File: config.mk
export PLATFORM = ihp-sg13g2
export DESIGN_NAME = object_reporter_flat
export DESIGN_NICKNAME = d
export VERILOG_FILES = /design/src/rtl/object_reporter_pkg.sv /design/src/rtl/object_reporter_if.sv /design/src/rtl/object_reporter_seq_divider.sv /design/src/rtl/object_reporter.sv /design/src/flat_wrapper.sv
export SDC_FILE = /design/constraint.sdc
export NUM_CORES = 1
export LEC_CHECK = 0
export ABC_CLOCK_PERIOD_IN_PS = 2800
export BUFFER_PORTS_ARGS = -buffer_cell sg13g2_buf_2
export CAP_MARGIN = 20
export CORE_ASPECT_RATIO = 0.6
export CORE_MARGIN = 35
export CORE_UTILIZATION = 30
export DETAILED_ROUTE_END_ITERATION = 12
export GPL_ROUTABILITY_DRIVEN = 0
export PLACE_DENSITY = 0.54
export SETUP_SLACK_MARGIN = 0.5
export SLEW_MARGIN = 30
export SYNTH_ARGS = -nofsm -noshare
export SYNTH_HDL_FRONTEND = slang
export SYNTH_SLANG_ARGS = --single-unit
export TNS_END_PERCENT = 5
File: constraint.sdc
create_clock -name clk -period 2.8 [get_ports clk]
set_input_delay 0.28 -clock clk [delete_from_list [all_inputs] [get_ports clk]]
set_output_delay 0.28 -clock clk [all_outputs]
set_load 0.02 [all_outputs]
File: src/rtl/object_reporter_pkg.sv
// Shared widths, table-word field layout and FSM state encoding for the
// object reporter and the labeler that fills its data table.
package object_reporter_pkg;

  localparam int DEF_WORD_SIZE = 8;
  localparam int DEF_LOC_SIZE  = 8;
  localparam int DEF_OBJ_WIDTH = 16;
  localparam int D_WIDTH       = 3 * DEF_OBJ_WIDTH;

  // Table word is {ysum, xsum, area}; field index times OBJ_WIDTH gives the LSB.
  localparam int AREA_FIELD = 0;
  localparam int XSUM_FIELD = 1;
  localparam int YSUM_FIELD = 2;

  typedef enum logic [2:0] {
    S_IDLE  = 3'd0,
    S_ADDR  = 3'd1,
    S_FETCH = 3'd2,
    S_DIV   = 3'd3,
    S_OUT   = 3'd4,
    S_FIN   = 3'd5
  } state_t;

endpackage

File: src/rtl/object_reporter_if.sv
// Table read port and record output channel of the object reporter.
interface object_reporter_if
  import object_reporter_pkg::*;
#(
  parameter int WORD_SIZE = DEF_WORD_SIZE,
  parameter int LOC_SIZE  = DEF_LOC_SIZE,
  parameter int OBJ_WIDTH = DEF_OBJ_WIDTH
);

  logic [WORD_SIZE-1:0]   obj_id;
  logic [3*OBJ_WIDTH-1:0] obj_data;

  // Record channel: a record transfers on every rising edge where out_valid and
  // out_ready are both high; while out_valid is high and out_ready low, every
  // out_* field is held unchanged and out_valid stays high.
  logic                   out_valid;
  logic                   out_ready;
  logic [WORD_SIZE-1:0]   out_id;
  logic [OBJ_WIDTH-1:0]   out_area;
  logic [LOC_SIZE-1:0]    out_x;
  logic [LOC_SIZE-1:0]    out_y;

  modport master (
    output obj_id,
    input  obj_data,
    output out_valid,
    input  out_ready,
    output out_id,
    output out_area,
    output out_x,
    output out_y
  );

  modport slave (
    input  obj_id,
    output obj_data,
    input  out_valid,
    output out_ready,
    input  out_id,
    input  out_area,
    input  out_x,
    input  out_y
  );

endinterface

File: src/rtl/object_reporter_seq_divider.sv
// Unsigned restoring divider, one quotient bit per cycle; done is high during the
// final iteration so the quotient register is complete on the following cycle.
module seq_divider #(
  parameter int W = 16
) (
  input  logic         clk,
  input  logic         reset,
  input  logic         start,
  input  logic [W-1:0] dividend,
  input  logic [W-1:0] divisor,
  output logic [W-1:0] quotient,
  output logic         done
);

  localparam int CW = $clog2(W + 1);

  logic [W-1:0]  rem_q, rem_d;
  logic [W-1:0]  quo_q, quo_d;
  logic [W-1:0]  dvs_q, dvs_d;
  logic [CW-1:0] cnt_q, cnt_d;
  logic          run_q, run_d;
  logic [W:0]    shifted;
  logic [W:0]    diff;

  always_comb begin
    shifted = {rem_q, quo_q[W-1]};
    diff    = shifted - {1'b0, dvs_q};
    rem_d   = rem_q;
    quo_d   = quo_q;
    dvs_d   = dvs_q;
    cnt_d   = cnt_q;
    run_d   = run_q;
    if (start) begin
      rem_d = '0;
      quo_d = dividend;
      dvs_d = divisor;
      cnt_d = '0;
      run_d = 1'b1;
    end else if (run_q) begin
      // A clear top bit of diff means the trial subtraction did not borrow.
      if (!diff[W]) begin
        rem_d = diff[W-1:0];
        quo_d = {quo_q[W-2:0], 1'b1};
      end else begin
        rem_d = shifted[W-1:0];
        quo_d = {quo_q[W-2:0], 1'b0};
      end
      cnt_d = cnt_q + 1'b1;
      if (cnt_q == CW'(W - 1)) run_d = 1'b0;
    end
  end

  always_ff @(posedge clk) begin
    if (reset) begin
      rem_q <= '0;
      quo_q <= '0;
      dvs_q <= '0;
      cnt_q <= '0;
      run_q <= 1'b0;
    end else begin
      rem_q <= rem_d;
      quo_q <= quo_d;
      dvs_q <= dvs_d;
      cnt_q <= cnt_d;
      run_q <= run_d;
    end
  end

  assign quotient = quo_q;
  assign done     = run_q && (cnt_q == CW'(W - 1));

endmodule

File: src/rtl/object_reporter.sv
// Scans the per-label accumulator table at end of frame and emits one
// {id, area, centroid} record per object whose area reaches MIN_AREA.
module object_reporter
  import object_reporter_pkg::*;
#(
  parameter int WORD_SIZE = DEF_WORD_SIZE,
  parameter int LOC_SIZE  = DEF_LOC_SIZE,
  parameter int OBJ_WIDTH = DEF_OBJ_WIDTH,
  parameter int MIN_AREA  = 1
) (
  input  logic                 clk,
  input  logic                 reset,
  input  logic                 start,
  input  logic [WORD_SIZE-1:0] num_labels,
  object_reporter_if.master    bus,
  output logic                 busy,
  output logic                 done,
  output state_t               dbg_state
);

  localparam int AREA_LSB = AREA_FIELD * OBJ_WIDTH;
  localparam int XSUM_LSB = XSUM_FIELD * OBJ_WIDTH;
  localparam int YSUM_LSB = YSUM_FIELD * OBJ_WIDTH;

  state_t               state_q, state_d;
  logic [WORD_SIZE-1:0] id_q, id_d;
  logic [WORD_SIZE-1:0] limit_q, limit_d;
  logic [WORD_SIZE-1:0] out_id_q, out_id_d;
  logic [OBJ_WIDTH-1:0] out_area_q, out_area_d;
  logic                 done_q;

  logic [OBJ_WIDTH-1:0] area;
  logic [OBJ_WIDTH-1:0] xsum;
  logic [OBJ_WIDTH-1:0] ysum;
  logic                 skip;
  logic                 last_id;
  logic                 div_start;
  logic [OBJ_WIDTH-1:0] x_quo;
  logic [OBJ_WIDTH-1:0] y_quo;
  logic                 x_done;
  logic                 y_done;

  assign area    = bus.obj_data[AREA_LSB +: OBJ_WIDTH];
  assign xsum    = bus.obj_data[XSUM_LSB +: OBJ_WIDTH];
  assign ysum    = bus.obj_data[YSUM_LSB +: OBJ_WIDTH];
  assign skip    = (area == '0) || (area < OBJ_WIDTH'(MIN_AREA));
  assign last_id = (id_q == limit_q - 1'b1);

  always_comb begin
    state_d    = state_q;
    id_d       = id_q;
    limit_d    = limit_q;
    out_id_d   = out_id_q;
    out_area_d = out_area_q;
    div_start  = 1'b0;
    case (state_q)
      S_IDLE: begin
        if (start) begin
          limit_d = num_labels;
          id_d    = WORD_SIZE'(1);
          // Label 0 is reserved, so fewer than two labels means an empty table.
          state_d = (num_labels < WORD_SIZE'(2)) ? S_FIN : S_ADDR;
        end
      end
      S_ADDR:  state_d = S_FETCH;
      S_FETCH: begin
        if (skip) begin
          if (last_id) begin
            state_d = S_FIN;
          end else begin
            id_d    = id_q + 1'b1;
            state_d = S_ADDR;
          end
        end else begin
          out_id_d   = id_q;
          out_area_d = area;
          div_start  = 1'b1;
          state_d    = S_DIV;
        end
      end
      S_DIV: begin
        if (x_done && y_done) state_d = S_OUT;
      end
      S_OUT: begin
        if (bus.out_ready) begin
          if (last_id) begin
            state_d = S_FIN;
          end else begin
            id_d    = id_q + 1'b1;
            state_d = S_ADDR;
          end
        end
      end
      S_FIN:   state_d = S_IDLE;
      default: state_d = S_IDLE;
    endcase
  end

  always_ff @(posedge clk) begin
    if (reset) begin
      state_q    <= S_IDLE;
      id_q       <= '0;
      limit_q    <= '0;
      out_id_q   <= '0;
      out_area_q <= '0;
      done_q     <= 1'b0;
    end else begin
      state_q    <= state_d;
      id_q       <= id_d;
      limit_q    <= limit_d;
      out_id_q   <= out_id_d;
      out_area_q <= out_area_d;
      done_q     <= (state_q == S_FIN);
    end
  end

  seq_divider #(.W(OBJ_WIDTH)) u_div_x (
    .clk      (clk),
    .reset    (reset),
    .start    (div_start),
    .dividend (xsum),
    .divisor  (area),
    .quotient (x_quo),
    .done     (x_done)
  );

  seq_divider #(.W(OBJ_WIDTH)) u_div_y (
    .clk      (clk),
    .reset    (reset),
    .start    (div_start),
    .dividend (ysum),
    .divisor  (area),
    .quotient (y_quo),
    .done     (y_done)
  );

  // Quotient registers hold their value while idle, which keeps out_x/out_y
  // stable for the whole OUT stall without extra capture registers.
  logic unused_quo_hi;
  assign unused_quo_hi = ^{x_quo[OBJ_WIDTH-1:LOC_SIZE], y_quo[OBJ_WIDTH-1:LOC_SIZE]};

  assign bus.obj_id    = id_q;
  assign bus.out_valid = (state_q == S_OUT);
  assign bus.out_id    = out_id_q;
  assign bus.out_area  = out_area_q;
  assign bus.out_x     = x_quo[LOC_SIZE-1:0];
  assign bus.out_y     = y_quo[LOC_SIZE-1:0];
  assign busy          = (state_q != S_IDLE);
  assign done          = done_q;
  assign dbg_state     = state_q;

endmodule

File: src/flat_wrapper.sv
// flat-port wrapper written by rule: the top's interface ports become plain ports
module object_reporter_flat import object_reporter_pkg::*;
#(
  parameter int WORD_SIZE = DEF_WORD_SIZE,
  parameter int LOC_SIZE  = DEF_LOC_SIZE,
  parameter int OBJ_WIDTH = DEF_OBJ_WIDTH,
  parameter int MIN_AREA  = 1
)
  (clk, reset, start, num_labels, busy, done, dbg_state, bus_obj_id, bus_obj_data, bus_out_valid, bus_out_ready, bus_out_id, bus_out_area, bus_out_x, bus_out_y);
  object_reporter_if #(.WORD_SIZE(WORD_SIZE), .LOC_SIZE(LOC_SIZE), .OBJ_WIDTH(OBJ_WIDTH)) bus_i ();
  input  logic clk;
  input  logic reset;
  input  logic start;
  input  logic [WORD_SIZE-1:0] num_labels;
  output logic busy;
  output logic done;
  output state_t dbg_state;
  output wire logic [$bits(bus_i.obj_id)-1:0] bus_obj_id;
  input wire logic [$bits(bus_i.obj_data)-1:0] bus_obj_data;
  output wire logic [$bits(bus_i.out_valid)-1:0] bus_out_valid;
  input wire logic [$bits(bus_i.out_ready)-1:0] bus_out_ready;
  output wire logic [$bits(bus_i.out_id)-1:0] bus_out_id;
  output wire logic [$bits(bus_i.out_area)-1:0] bus_out_area;
  output wire logic [$bits(bus_i.out_x)-1:0] bus_out_x;
  output wire logic [$bits(bus_i.out_y)-1:0] bus_out_y;
  assign bus_obj_id = bus_i.obj_id;
  assign bus_i.obj_data = bus_obj_data;
  assign bus_out_valid = bus_i.out_valid;
  assign bus_i.out_ready = bus_out_ready;
  assign bus_out_id = bus_i.out_id;
  assign bus_out_area = bus_i.out_area;
  assign bus_out_x = bus_i.out_x;
  assign bus_out_y = bus_i.out_y;
  object_reporter #(.WORD_SIZE(WORD_SIZE), .LOC_SIZE(LOC_SIZE), .OBJ_WIDTH(OBJ_WIDTH), .MIN_AREA(MIN_AREA)) u_core (.clk(clk), .reset(reset), .start(start), .num_labels(num_labels), .bus(bus_i), .busy(busy), .done(done), .dbg_state(dbg_state));
endmodule
Word level (Yosys, flattened, before mapping)
Cells that the tools add are included.
{ "word_totals": {"elab_cells": 79, "mem_count": 0, "ff_bits": 136, "input_bits": 60, "ram_bits": 0, "mem_bits_ro": 0, "latchBits": 0, "output_inout_bits": 54} }
{ "op_classes": {"shift": 0, "eq_ne": 12, "n_div": 0, "n_addsub": 6, "n_mul": 0, "reduce_logical": 15, "n_mux": 28, "bitwise": 1, "order_cmp": 2} }
{ "op_table": {"columns": ["op", "n"], "rows": [
  ["2-to-1 mux 16 bit", 6],
  ["subtractor 17 x 16 -> 17 bit", 2],
  ["2-to-1 mux 8 bit", 4],
  ["one-hot mux 8 bit (3 select lines)", 1],
  ["2-to-1 mux 3 bit", 6],
  ["zero test 16 bit", 1],
  ["< comparator 16 x 1 -> 1 bit (second input constant)", 1],
  ["one-hot mux 3 bit (5 select lines)", 1],
  ["adder 5 x 1 -> 5 bit (second input constant)", 2],
  ["== test 5 x 4 -> 1 bit (second input constant)", 2],
  ["2-to-1 mux 1 bit", 10],
  ["adder 8 x 1 -> 8 bit (second input constant)", 1],
  ["== test 8 bit", 1],
  ["< comparator 8 x 2 -> 1 bit (second input constant)", 1],
  ["subtractor 8 x 1 -> 8 bit (second input constant)", 1],
  ["== test 3 x 2 -> 1 bit (second input constant)", 2],
  ["== test 3 bit (second input constant)", 2],
  ["inequality test 2 x 1 -> 1 bit (second input constant)", 3],
  ["nonzero test 3 bit", 2],
  ["AND reduction 2 bit", 2],
  ["AND reduction 4 bit", 1],
  ["nonzero test 2 bit", 2],
  ["== test 3 x 1 -> 1 bit (second input constant)", 1],
  ["logical AND 1 bit", 3],
  ["other kinds (6)", 6]
]} }

Longest topological paths before layout
Gate-level depths: netlist of run 1.
{ "depth": {"word_depth": 5, "depth_mapped": 14, "depth_no_buf": 11} }

By module
A second synthesis of run 1 with hierarchy kept.
{ "unflattened": {"hier_cells": 1214, "hier_area_um2": 17706.6} }
{ "modules_own_cells": {"columns": ["module", "seq_area_each_um2", "cells_per_inst", "area_per_inst_um2", "n_inst"], "rows": [
  ["seq_divider", 2645.4, 462, 6637.0, 2],
  ["object_reporter", 2155.5, 290, 4432.5, 1]
]} }

Least setup slack after synthesis of run 1
Ideal clock, no wire load.
{ "synth_timing": {"path_type": "register to register", "start": "register u_core.u_div_x.dvs_q[1]", "end": "register u_core.u_div_x.rem_q[9]", "t_required_ns": 2.677, "path_stages_with_launch": 15, "period_less_slack_ns": 2.121, "arrival_time_ns": 1.999, "setup_slack_ns": 0.679, "n_path_buf": 3, "setup_ns": 0.123, "path_cell_list": "dfrbpq_1 > buf_16 > nand2b_2 > a221oi_1 > or3_1 > a221oi_1 > a221oi_1 > buf_2 > a221oi_1 > nor4_2 > xnor2_1 > buf_8 > nor2_2 > xnor2_1 > a21oi_2"} }
{ "synth_via": {"elab_chain_len": 2} }
{ "synth_rtl": {"columns": ["item", "line_no", "text"], "rows": [
  ["start, declared", "object_reporter_seq_divider.sv:19", "logic [W-1:0] dvs_q, dvs_d;"],
  ["start signal, assigned", "object_reporter_seq_divider.sv:63", "dvs_q <= dvs_d;"],
  ["subtractor 17 x 16 -> 17 bit", "object_reporter_seq_divider.sv:27", "diff = shifted - {1'b0, dvs_q};"],
  ["2-to-1 mux 16 bit", "object_reporter_seq_divider.sv:41", "if (!diff[W]) begin"],
  ["end signal, assigned", "object_reporter_seq_divider.sv:61", "rem_q <= rem_d;"],
  ["end, declared", "object_reporter_seq_divider.sv:17", "logic [W-1:0] rem_q, rem_d;"]
]} }
No other way between the ends.
A chain may end at the register's enable or synchronous reset.

Worst setup path after layout of run 1
{ "layout_timing": {"start": "register u_core.u_div_x.dvs_q[1]", "end": "register u_core.u_div_x.rem_q[14]"} }
The elaborated chain is that of the path after synthesis.

==> results of run 1 <==
kinds of logic after synthesis:
logic type / after synthesis / share of synthesized area
flip-flops: 120 / 0.4207
AO/OA/AOI/OAI: 195 / 0.1376
other: 1 / 0.0005194
XOR/XNOR: 75 / 0.07791
buffers and inverters: 120 / 0.06415
multiplexers: 32 / 0.04155
AND/OR/NAND/NOR: 417 / 0.2575
layer usage:
metal | vias up | track usage | share of wire
Metal1 | 3759 | - | -
Metal2 | 3118 | 0.1076 | 0.46
Metal3 | 54 | 0.1058 | 0.53
Metal4 | 0 | 0 | 0.0044
Metal5 | - | 0 | 0
area by class of cell:
class	count	share of cell area
Clock buffer	49	0.1221
Multi-Input combinational cell	719	0.3977
Timing Repair Buffer	206	0.09920
Clock inverter	8	0.002393
Sequential cell	120	0.3232
Tie cell	120	0.04786
Inverter	25	0.007478
layout by cell type (no fill, tap or decap), drive strengths merged:
cell type,synthesis,routed
buf,95,255
tiehi,1,120
dfrbpq,120,120
nor2,113,113
nand2,106,106
a21oi,97,97
o21ai,70,70
nor3,48,48
xnor2,47,47
nor2b,35,35
inv,25,33
nand2b,33,33
mux2,32,32
xor2,28,28
nor4,18,18
nand3,16,16
and2,11,11
a221oi,10,10
nand4,10,10
a21o,10,10
a22oi,8,8
nand3b,7,7
or3,6,6
and3,5,5
or2,5,5
or4,2,2
and4,2,2
flip-flops by register name, summed over array words and instances, names as in the netlist:
name	count
u_core.u_div_y.cnt_q	5
u_core.done	1
u_core.u_div_y.rem_q	16
u_core.u_div_x.rem_q	16
u_core.u_div_y.quotient	16
u_core.limit_q	8
u_core.dbg_state	3
u_core.u_div_x.run_q	1
u_core.u_div_x.quotient	16
u_core.u_div_x.cnt_q	5
u_core.bus.out_id	8
u_core.bus.obj_id	8
u_core.u_div_x.dvs_q	16
u_core.u_div_y.run_q	1
critical path, cell delays in order (launching register included):
cell and delay [ns]:
dfrbpq_1 0.19, nand2b_2 0.12, a221oi_1 0.15, buf_2 0.13
or3_1 0.09, a221oi_1 0.07, buf_2 0.11, a221oi_1 0.21
buf_1 0.12, buf_1 0.11, a21oi_1 0.13, o21ai_1 0.17
xnor2_1 0.17, a22oi_1 0.10, o21ai_1 0.11, a21oi_1 0.07
timing repair:
item                       CTS  global route
setup buffers                5            11
setup endpoints to repair   15            31
pin swaps                    3             9
resized for setup            1            11
hold buffers                 0             0
path summary, 6_finish.rpt:
check	slack (ns)	cells past startpoint	end	from
max	0.60	15	u_core.u_div_x.rem_q[14]	u_core.u_div_x.dvs_q[1]
min	0.17	3	u_core.limit_q[0]	num_labels[0]
max reg2reg	0.60	15	u_core.u_div_x.rem_q[14]	u_core.u_div_x.dvs_q[1]
min reg2reg	0.30	2	u_core.u_div_y.cnt_q[4]	u_core.u_div_y.cnt_q[4]
report_power, final:
group / switching, mW / internal (mW)
clock: 0.838 / 2.54
sequential: 0.216 / 2.75
combinational: 1.53 / 1.18
==> run summary, run 1 <==
Element type at the critical path start: flop
Non-Filler Instances: 1247
Largest fanout on the critical path: 4
Status: finished, violations left
Hold crit path type: input port to flop
Initial core utilization: 0.3088
Worst setup path class: flop to flop
Num CTS Buffers: 49
Mapped Avg Cell Area: 14.55 um^2
Core ar.: 0.04525 mm^2
Final Hold Vio Count: 0
Post-route setup TNS: 0 ns
Violated checks: fanout limit
Die height: 237.2 um
Post-DRT Antenna Nets: 0
Die area: 0.08268 mm^2
WP data required: 2.96 ns
Pins Over Slew Limit: 0
Top post-synthesis cells by area: dfrbpq_1 42%, a21oi_1 5.7%, nand2_1 5.5%
Row count: 43
Tot GR Track Use: 0.05346
CTS tree: done
Max IR drop VDD: 0.007216 V
WL Metal4: 150 um
Htree depth: 5
Final instance area: 0.01820 mm^2
Drt wl/cell: 27.09 um
Lkg Pwr: 1796 nW
Most frequent cells after synthesis: 120 x dfrbpq_1, 106 x nand2_1, 105 x nor2_1, 88 x a21oi_1, 87 x buf_1
Sequential fraction of the synthesis area: 0.4207
DP Area: 0.01574 mm^2
Remaining DRCs: 0
Critical Path End Type: flop
Ys Warns: 1
Wl on Metal2: 15700 um
Post-layout util: 0.4022
Cell Area, Synth: 0.01397 mm^2
Share of the synthesized area in the top cell type: 0.4207
Clk slew on worst S/H paths: 0.02 ns
RSZ-0062 raised after global routing: yes
Area of the multi-input gates: 0.007238 mm^2
Largest net degree at the start of global routing: 17
IO Port Bufs: 113
Worst hold margin: 0.1734 ns
Synth Instances: 960
Vias in the first global route: 7439
Cell with the most instances after synthesis: dfrbpq_1
Max-slew headroom: 0.8395
Layout cell share with drive strength beyond 1: 0.1684
Net count, final: 1301
Slew @ Worst Pin: 0.4023 ns
Final min period: 2.196 ns
Initial DRC count: 243
Ant. Diodes: 0
Yosys cell types: 37
Metal3 wire len: 17940 um
Die width: 348.6 um
Largest area contributor in the netlist: dfrbpq_1
Flops & latches, synth: 120
Initial antenna violation count: 0
Detailed placement HPWL: 27100 um
Placed cell count: 1174
Total power: 9.058 mW
Crit path DAT: 2.36 ns
Ports: 114
Vias per cell: 5.558
Via count of the routed design: 6931
P&R area growth vs syn: 30.24%
Max-fanout violation count: 1
Detailed Routing Iterations Pass 1: 4
Sink Count: 120
Power Dens Cells: 497.7 mW/mm^2
Grt total ovfl: 0
F_max: 455.3 MHz
Max clock buf depth: 3
Taps Inserted: 0
Root buf cell: buf_16
Pre-CTS setup slack: 0.1713 ns
Maxcap violations: 0
Setup WS post-layout: 0.6037 ns
First-pass GRT wire length: 50820 um
Setup violations, final: 0
Clock skew: 0.006600 ns
Skew-Pair Late Insertion Delay: 0.29 ns
Primary FF master, synth: dfrbpq_1
Total Wirelength: 33790 um
Storage cell area: 0.005882 mm^2
Post-route clock period utilization: 0.7844
Fillers: 2866
(Power assumes the default switching activity.)
==> run 2, diff against run 1 <==
--- a/config.mk
+++ b/config.mk
@@ -5,7 +5,7 @@
 export SDC_FILE = /design/constraint.sdc
 export NUM_CORES = 1
 export LEC_CHECK = 0
-export ABC_CLOCK_PERIOD_IN_PS = 2800
+export ABC_CLOCK_PERIOD_IN_PS = 2070
 export BUFFER_PORTS_ARGS = -buffer_cell sg13g2_buf_2
 export CAP_MARGIN = 20
 export CORE_ASPECT_RATIO = 0.6
==> constraint.sdc (replaced) <==
create_clock -name clk -period 2.07 [get_ports clk]
set_input_delay 0.207 -clock clk [delete_from_list [all_inputs] [get_ports clk]]
set_output_delay 0.207 -clock clk [all_outputs]
set_load 0.02 [all_outputs]
==> run 2 against run 1 <==
The run ends with fanout limit, setup timing unresolved; power rose by 42%; core utilization rose by 1.8 points; largest cell class unchanged; setup slack got worse by 0.66 ns; critical endpoint is now u_core.u_div_y.rem_q[2]; maximum frequency rose by 3.1%.
==> run summary, run 2 (same netlist as run 1, synthesis figures left out) <==
Status: finished, violations left (unchanged)
Violated checks: fanout limit, setup timing (was fanout limit)
F_max: 469.4 MHz (was 455.3 MHz)
Largest fanout on the critical path: 5 (was 4)
WP data required: 2.24 ns (was 2.96 ns)
Post-DRT Antenna Nets: 0 (unchanged)
Initial DRC count: 275 (was 243)
Crit path to: u_core.u_div_y.rem_q[2] (was u_core.u_div_x.rem_q[14])
Worst stage delay on the critical path: 0.19 ns (was 0.21 ns)
Setup WS post-layout: -0.06046 ns (was 0.6037 ns)
CP startpoint: u_core.u_div_x.dvs_q[0] (was u_core.u_div_x.dvs_q[1])
Total power: 12.86 mW (was 9.058 mW)
Pre-CTS setup slack: -0.04959 ns (was 0.1713 ns)
Worst setup path class: flop to flop (unchanged)
Drt wl/cell: 26.92 um (was 27.09 um)
Grt total ovfl: 0 (unchanged)
Power Dens Cells: 676.9 mW/mm^2 (was 497.7 mW/mm^2)
Final Hold Vio Count: 0 (unchanged)
Sink Count: 120 (unchanged)
Die height: 237.2 um (unchanged)
Initial core utilization: 0.3088 (unchanged)
Core ar.: 0.04525 mm^2 (unchanged)
Non-Filler Instances: 1312 (was 1247)
Post-CTS Hold Buffers: 0 (unchanged)
Max-slew headroom: 0.8564 (was 0.8395)
Detailed placement HPWL: 27500 um (was 27100 um)
Clock skew: 0.01373 ns (was 0.006600 ns)
Largest net degree at the start of global routing: 17 (unchanged)
Die area: 0.08268 mm^2 (unchanged)
RSZ-0062 raised after global routing: yes (unchanged)
Remaining DRCs: 0 (unchanged)
Post-layout util: 0.4200 (was 0.4022)
Final instance area: 0.01900 mm^2 (was 0.01820 mm^2)
Taps Inserted: 0 (unchanged)
Net count, final: 1366 (was 1301)
Pins Over Slew Limit: 0 (unchanged)
Lkg Pwr: 1751 nW (was 1796 nW)
Total Wirelength: 35320 um (was 33790 um)
Ports: 114 (unchanged)
Slew @ Worst Pin: 0.3600 ns (was 0.4023 ns)
Num CTS Buffers: 49 (unchanged)
Tot GR Track Use: 0.05560 (was 0.05346)
Placed cell count: 1213 (was 1174)
Critical Path End Type: flop (unchanged)
Final min period: 2.130 ns (was 2.196 ns)
Clk slew on worst S/H paths: 0.02 ns (about the same)
Htree depth: 5 (unchanged)
Post-route clock period utilization: 1.029 (was 0.7844)
Reg-to-reg endpoint: u_core.u_div_y.rem_q[2] (was u_core.u_div_x.rem_q[14])
Detailed Routing Iterations Pass 1: 4 (unchanged)
Setup violations, final: 1 (was 0)
Root buf cell: buf_16 (unchanged)
FF-to-FF Start: u_core.u_div_x.dvs_q[0] (was u_core.u_div_x.dvs_q[1])
Hold crit path type: input port to flop (unchanged)
IO Port Bufs: 113 (unchanged)
R2R cell count: 26 (was 15)
First-pass GRT wire length: 52800 um (was 50820 um)
Crit path top cell by count: buf_1 (was a221oi_1)
Layout cell share with drive strength beyond 1: 0.1966 (was 0.1684)
Initial antenna violation count: 0 (unchanged)
Via count of the routed design: 7197 (was 6931)
Crit path DAT: 2.30 ns (was 2.36 ns)
Most frequent cells in the layout: 130 x buf_2, 123 x buf_1, 120 x tiehi (was 123 x buf_2, 120 x tiehi, 118 x dfrbpq_1)
P&R area growth vs syn: 36.01% (was 30.24%)
Maxcap violations: 0 (unchanged)
DP Area: 0.01611 mm^2 (was 0.01574 mm^2)
Max clock buf depth: 3 (unchanged)
Vias in the first global route: 7647 (was 7439)
Element type at the critical path start: flop (unchanged)
Most common cell after layout, fill and taps aside: buf_2 (unchanged)
CTS tree: done (unchanged)
Max IR drop VDD: 0.01023 V (was 0.007216 V)
Vias per cell: 5.486 (was 5.558)
Row count: 43 (unchanged)
Max-fanout violation count: 1 (unchanged)
Die width: 348.6 um (unchanged)
Ant. Diodes: 0 (unchanged)
R2R Setup Slk: -0.06 ns (was 0.60 ns)
Critical Path Slowest Stage Cell: dfrbpq_2 (was a221oi_1)
Skew-Pair Late Insertion Delay: 0.29 ns (about the same)
run 2: worst min path at each step:
stage / from / to / depth (start not counted) / slack (ns)
4_1_cts: bus_obj_data[14] / u_core.u_div_x.dvs_q[14] / 3 / 0.07
6_report: bus_obj_data[16] / u_core.u_div_x.quotient[0] / 3 / 0.1
5_1_grt: bus_obj_data[16] / u_core.u_div_x.quotient[0] / 3 / 0.05
3_3_place_gp: u_core.bus.out_id[4] / u_core.bus.out_id[4] / 2 / 0.29
3_5_place_dp: u_core.bus.out_id[2] / u_core.bus.out_id[2] / 2 / 0.29
2_1_floorplan: u_core.u_div_y.cnt_q[4] / u_core.u_div_y.cnt_q[4] / 2 / 0.28
run 2: final cells by class:
class                      count  area [um^2]
fill                        2854        26250
multi-input combinational    719         7366
sequential                   120         5897
timing repair buffer         271         2468
clock buffer                  49         2223
tie                          120        870.9
inverter                      25        136.1
clock inverter                 8        43.55
run 2: power breakdown:
group | total, mW | switching [mW] | internal [mW]
clock | 4.60 | 1.16 | 3.43
combinational | 4.26 | 2.24 | 2.02
sequential | 4.00 | 0.271 | 3.73
total | 12.9 | 3.68 | 9.19
run 2: worst max-delay path, delay by kind of cell, from the launching register on:
| family | cells | cell delay (ns) |
|---|---|---|
| and+or+nand+nor | 4 | 0.28 |
| DFF | 1 | 0.19 |
| xor gates and xnor gates | 2 | 0.18 |
| buffers and inverters | 19 | 1.27 |
| AOI/OAI and AO/OA | 1 | 0.08 |
run 2: routing by layer:
| layer | global-route usage | vias to the layer above | routed length [um] |
|---|---|---|---|
| Metal1 | - | 3894 | - |
| Metal2 | 0.1114 | 3233 | 16000 |
| Metal3 | 0.1104 | 64 | 18930 |
| Metal4 | 0 | 6 | 352 |
| Metal5 | 0 | - | 33 |
run 2: metrics by stage:
| step | hold WS (ns) | setup TNS [ns] |
|---|---|---|
| final | 0.09824 | -0.06046 |
| after global routing | 0.04712 | -2.199 |
| after CTS | 0.06671 | 0 |
| after detailed placement | 0.2945 | -0.1754 |
| after global placement | 0.2897 | -0.03894 |
| after floorplan | 0.2792 | 0 |
run 2: what timing repair did:
item | in CTS | in global routing
gates resized for setup | 16 | 43
setup buffers | 33 | 9
pin swaps | 14 | 50
endpoints found under the setup margin | 42 | 75
==> run 3, diff against run 2 <==
--- a/config.mk
+++ b/config.mk
@@ -6,7 +6,7 @@
 export NUM_CORES = 1
 export LEC_CHECK = 0
 export ABC_CLOCK_PERIOD_IN_PS = 2070
-export BUFFER_PORTS_ARGS = -buffer_cell sg13g2_buf_2
+export BUFFER_PORTS_ARGS = -buffer_cell sg13g2_buf_1
 export CAP_MARGIN = 20
 export CORE_ASPECT_RATIO = 0.6
 export CORE_MARGIN = 35
==> run 3 against run 2 <==
The run ends with fanout limit unresolved; critical path depth is 12 lower; power down 2.3%; global-route usage decreased by 0.10 points; worst hold slack about the same; critical path type unchanged.
==> run summary, run 3 (same netlist as run 1, synthesis figures left out) <==
Largest fanout on the critical path: 8 (was 5)
Ant. Diodes: 0 (unchanged)
Crit path DAT: 2.15 ns (was 2.30 ns)
Status: finished, violations left (unchanged)
Core ar.: 0.04525 mm^2 (unchanged)
Max-slew headroom: 0.8752 (was 0.8564)
IO Port Bufs: 113 (unchanged)
Vias per cell: 5.494 (was 5.486)
Htree depth: 5 (unchanged)
Sink Count: 120 (unchanged)
Net count, final: 1340 (was 1366)
Pre-CTS setup slack: -0.009420 ns (was -0.04959 ns)
Grt total ovfl: 0 (unchanged)
Combinational share of power: 0.316 (was 0.331)
Die width: 348.6 um (unchanged)
Metal3 usage: 0.1104 (about the same)
Layout cell share with drive strength beyond 1: 0.1058 (was 0.1966)
F_max: 504.1 MHz (was 469.4 MHz)
Pins Over Slew Limit: 0 (unchanged)
Taps Inserted: 0 (unchanged)
Gr busiest metal: Metal3 (was Metal2)
Crit path top cell by count: a221oi_1 (was buf_1)
Lkg Pwr: 1775 nW (was 1751 nW)
First-pass GRT wire length: 51720 um (was 52800 um)
Post-CTS Hold Buffers: 0 (unchanged)
Detailed placement HPWL: 27380 um (was 27500 um)
Post-DRT Antenna Nets: 0 (unchanged)
Final instance area: 0.01847 mm^2 (was 0.01900 mm^2)
Top delay family on crit path: compound AO/OA/AOI/OAI gates (was buffers and inverters)
Worst stage delay on the critical path: 0.20 ns (was 0.19 ns)
Most frequent cells in the layout: 209 x buf_1, 120 x tiehi, 113 x dfrbpq_1 (was 130 x buf_2, 123 x buf_1, 120 x tiehi)
Vias in the first global route: 7631 (was 7647)
Tot GR Track Use: 0.05455 (was 0.05560)
P_sw: 3.573 mW (was 3.676 mW)
Crit-path cells: nand2b_2 -> a221oi_1 -> or3_1 -> a221oi_1 -> buf_2 -> a221oi_1 -> a221oi_1 -> nor4_2 -> xnor2_1 -> buf_8 -> buf_16 -> nor2_2 -> xnor2_1 -> a21oi_1
Drt wl/cell: 26.65 um (was 26.92 um)
DP Area: 0.01590 mm^2 (was 0.01611 mm^2)
Clock skew: 0.009158 ns (was 0.01373 ns)
Initial core utilization: 0.3088 (unchanged)
Net Sw Frac: 0.2843 (was 0.2858)
Post-route clock period utilization: 0.9583 (was 1.029)
Buf/Inv on CP: 3 (was 19)
Metal4 usage: 0 (unchanged)
Maxcap violations: 0 (unchanged)
Largest net degree at the start of global routing: 17 (unchanged)
Power Dens Cells: 680.3 mW/mm^2 (was 676.9 mW/mm^2)
Max clock buf depth: 3 (unchanged)
Die area: 0.08268 mm^2 (unchanged)
Max-fanout violation count: 1 (unchanged)
Slew @ Worst Pin: 0.3128 ns (was 0.3600 ns)
CTS tree: done (unchanged)
Die height: 237.2 um (unchanged)
Setup violations, final: 0 (was 1)
Row count: 43 (unchanged)
FF-to-FF Start: u_core.u_div_x.dvs_q[1] (was u_core.u_div_x.dvs_q[0])
Flop pwr share: 0.318 (was 0.311)
Num CTS Buffers: 49 (unchanged)
Metal2 usage in global routing: 0.1067 (was 0.1114)
HP Start: bus_obj_data[16] (unchanged)
P&R area growth vs syn: 32.20% (was 36.01%)
CP startpoint: u_core.u_div_x.dvs_q[1] (was u_core.u_div_x.dvs_q[0])
Critical Path Slowest Stage Cell: a221oi_1 (was dfrbpq_2)
WP data required: 2.23 ns (was 2.24 ns)
Setup WS post-layout: 0.08632 ns (was -0.06046 ns)
Most common cell after layout, fill and taps aside: buf_1 (was buf_2)
Violated checks: fanout limit (was fanout limit, setup timing)
Element type at the critical path start: flop (unchanged)
Initial DRC count: 229 (was 275)
Ports: 114 (unchanged)
Worst setup path class: flop to flop (unchanged)
RSZ-0062 raised after global routing: yes (unchanged)
Detailed Routing Iterations Pass 1: 4 (unchanged)
Root buf cell: buf_16 (unchanged)
Final Hold Vio Count: 0 (unchanged)
Total Wirelength: 34270 um (was 35320 um)
Post-layout util: 0.4082 (was 0.4200)
Clk network pwr share: 0.366 (was 0.357)
Final min period: 1.984 ns (was 2.130 ns)
Initial antenna violation count: 0 (unchanged)
Hold crit path type: input port to flop (unchanged)
Skew-Pair Late Insertion Delay: 0.29 ns (about the same)
Clk slew on worst S/H paths: 0.02 ns (about the same)
Max IR drop VDD: 0.01164 V (was 0.01023 V)
Via count of the routed design: 7065 (was 7197)
Pint: 8.992 mW (was 9.186 mW)
Critical Path End Type: flop (unchanged)
Remaining DRCs: 0 (unchanged)
run 3: final cells by class:
class	instances	area (um^2)
sequential	120	5891
clock inverter	8	43.55
fill	2870	26780
tie	120	870.9
multi-input combinational	719	7317
timing repair buffer	245	1989
clock buffer	49	2223
inverter	25	137.9
run 3: final timing paths:
path | endpoint | slack (ns) | cells past startpoint
hold / removal | u_core.u_div_x.quotient[0] | 0.1 | 3
hold reg to reg | u_core.bus.out_id[4] | 0.30 | 2
setup / recovery | u_core.u_div_x.rem_q[3] | 0.09 | 14
setup reg to reg | u_core.u_div_x.rem_q[3] | 0.09 | 14
run 3: repair_timing:
| action | 4_1_cts | 5_1_grt |
|---|---|---|
| setup endpoints to repair | 45 | 97 |
| pin swaps | 15 | 35 |
| setup buffers | 7 | 5 |
| gates resized for setup | 13 | 26 |
run 3: worst reg2reg max path: stages, from the launching register on:
cell	delay (ns)
dfrbpq_2	0.19
nand2b_2	0.11
a221oi_1	0.18
or3_1	0.13
a221oi_1	0.07
buf_2	0.11
a221oi_1	0.21
a221oi_1	0.16
nor4_2	0.15
xnor2_1	0.13
buf_8	0.12
buf_16	0.08
nor2_2	0.03
xnor2_1	0.09
a21oi_1	0.09
run 3: power groups by stage:
stage               Combinational (mW)  Clock, mW  Sequential, mW
floorplan                         2.75          0            3.92
global placement                  3.69          0            4.02
detailed placement                3.69          0            4.02
CTS                               3.91       4.63            4.00
global route                      4.40       4.76            4.05
finish                            3.97       4.60            4.00
run 3: per-stage QoR:
step / std cells / hold WS, ns / setup TNS, ns / power [mW]
floorplan: 1079 / 0.2792 / 0 / 6.668
detailed placement: 1217 / 0.2922 / -0.01730 / 7.713
global route: 1286 / 0.05753 / -2.042 / 13.21
global placement: 1217 / 0.2867 / 0 / 7.707
finish: 1286 / 0.09872 / 0 / 12.57
CTS: 1281 / 0.05530 / 0 / 12.54
run 3: layer usage:
metal / wire length [um] / vias to the layer above
Metal1: - / 3842
Metal2: 15240 / 3168
Metal3: 18850 / 51
Metal4: 170 / 4
Metal5: 8 / -
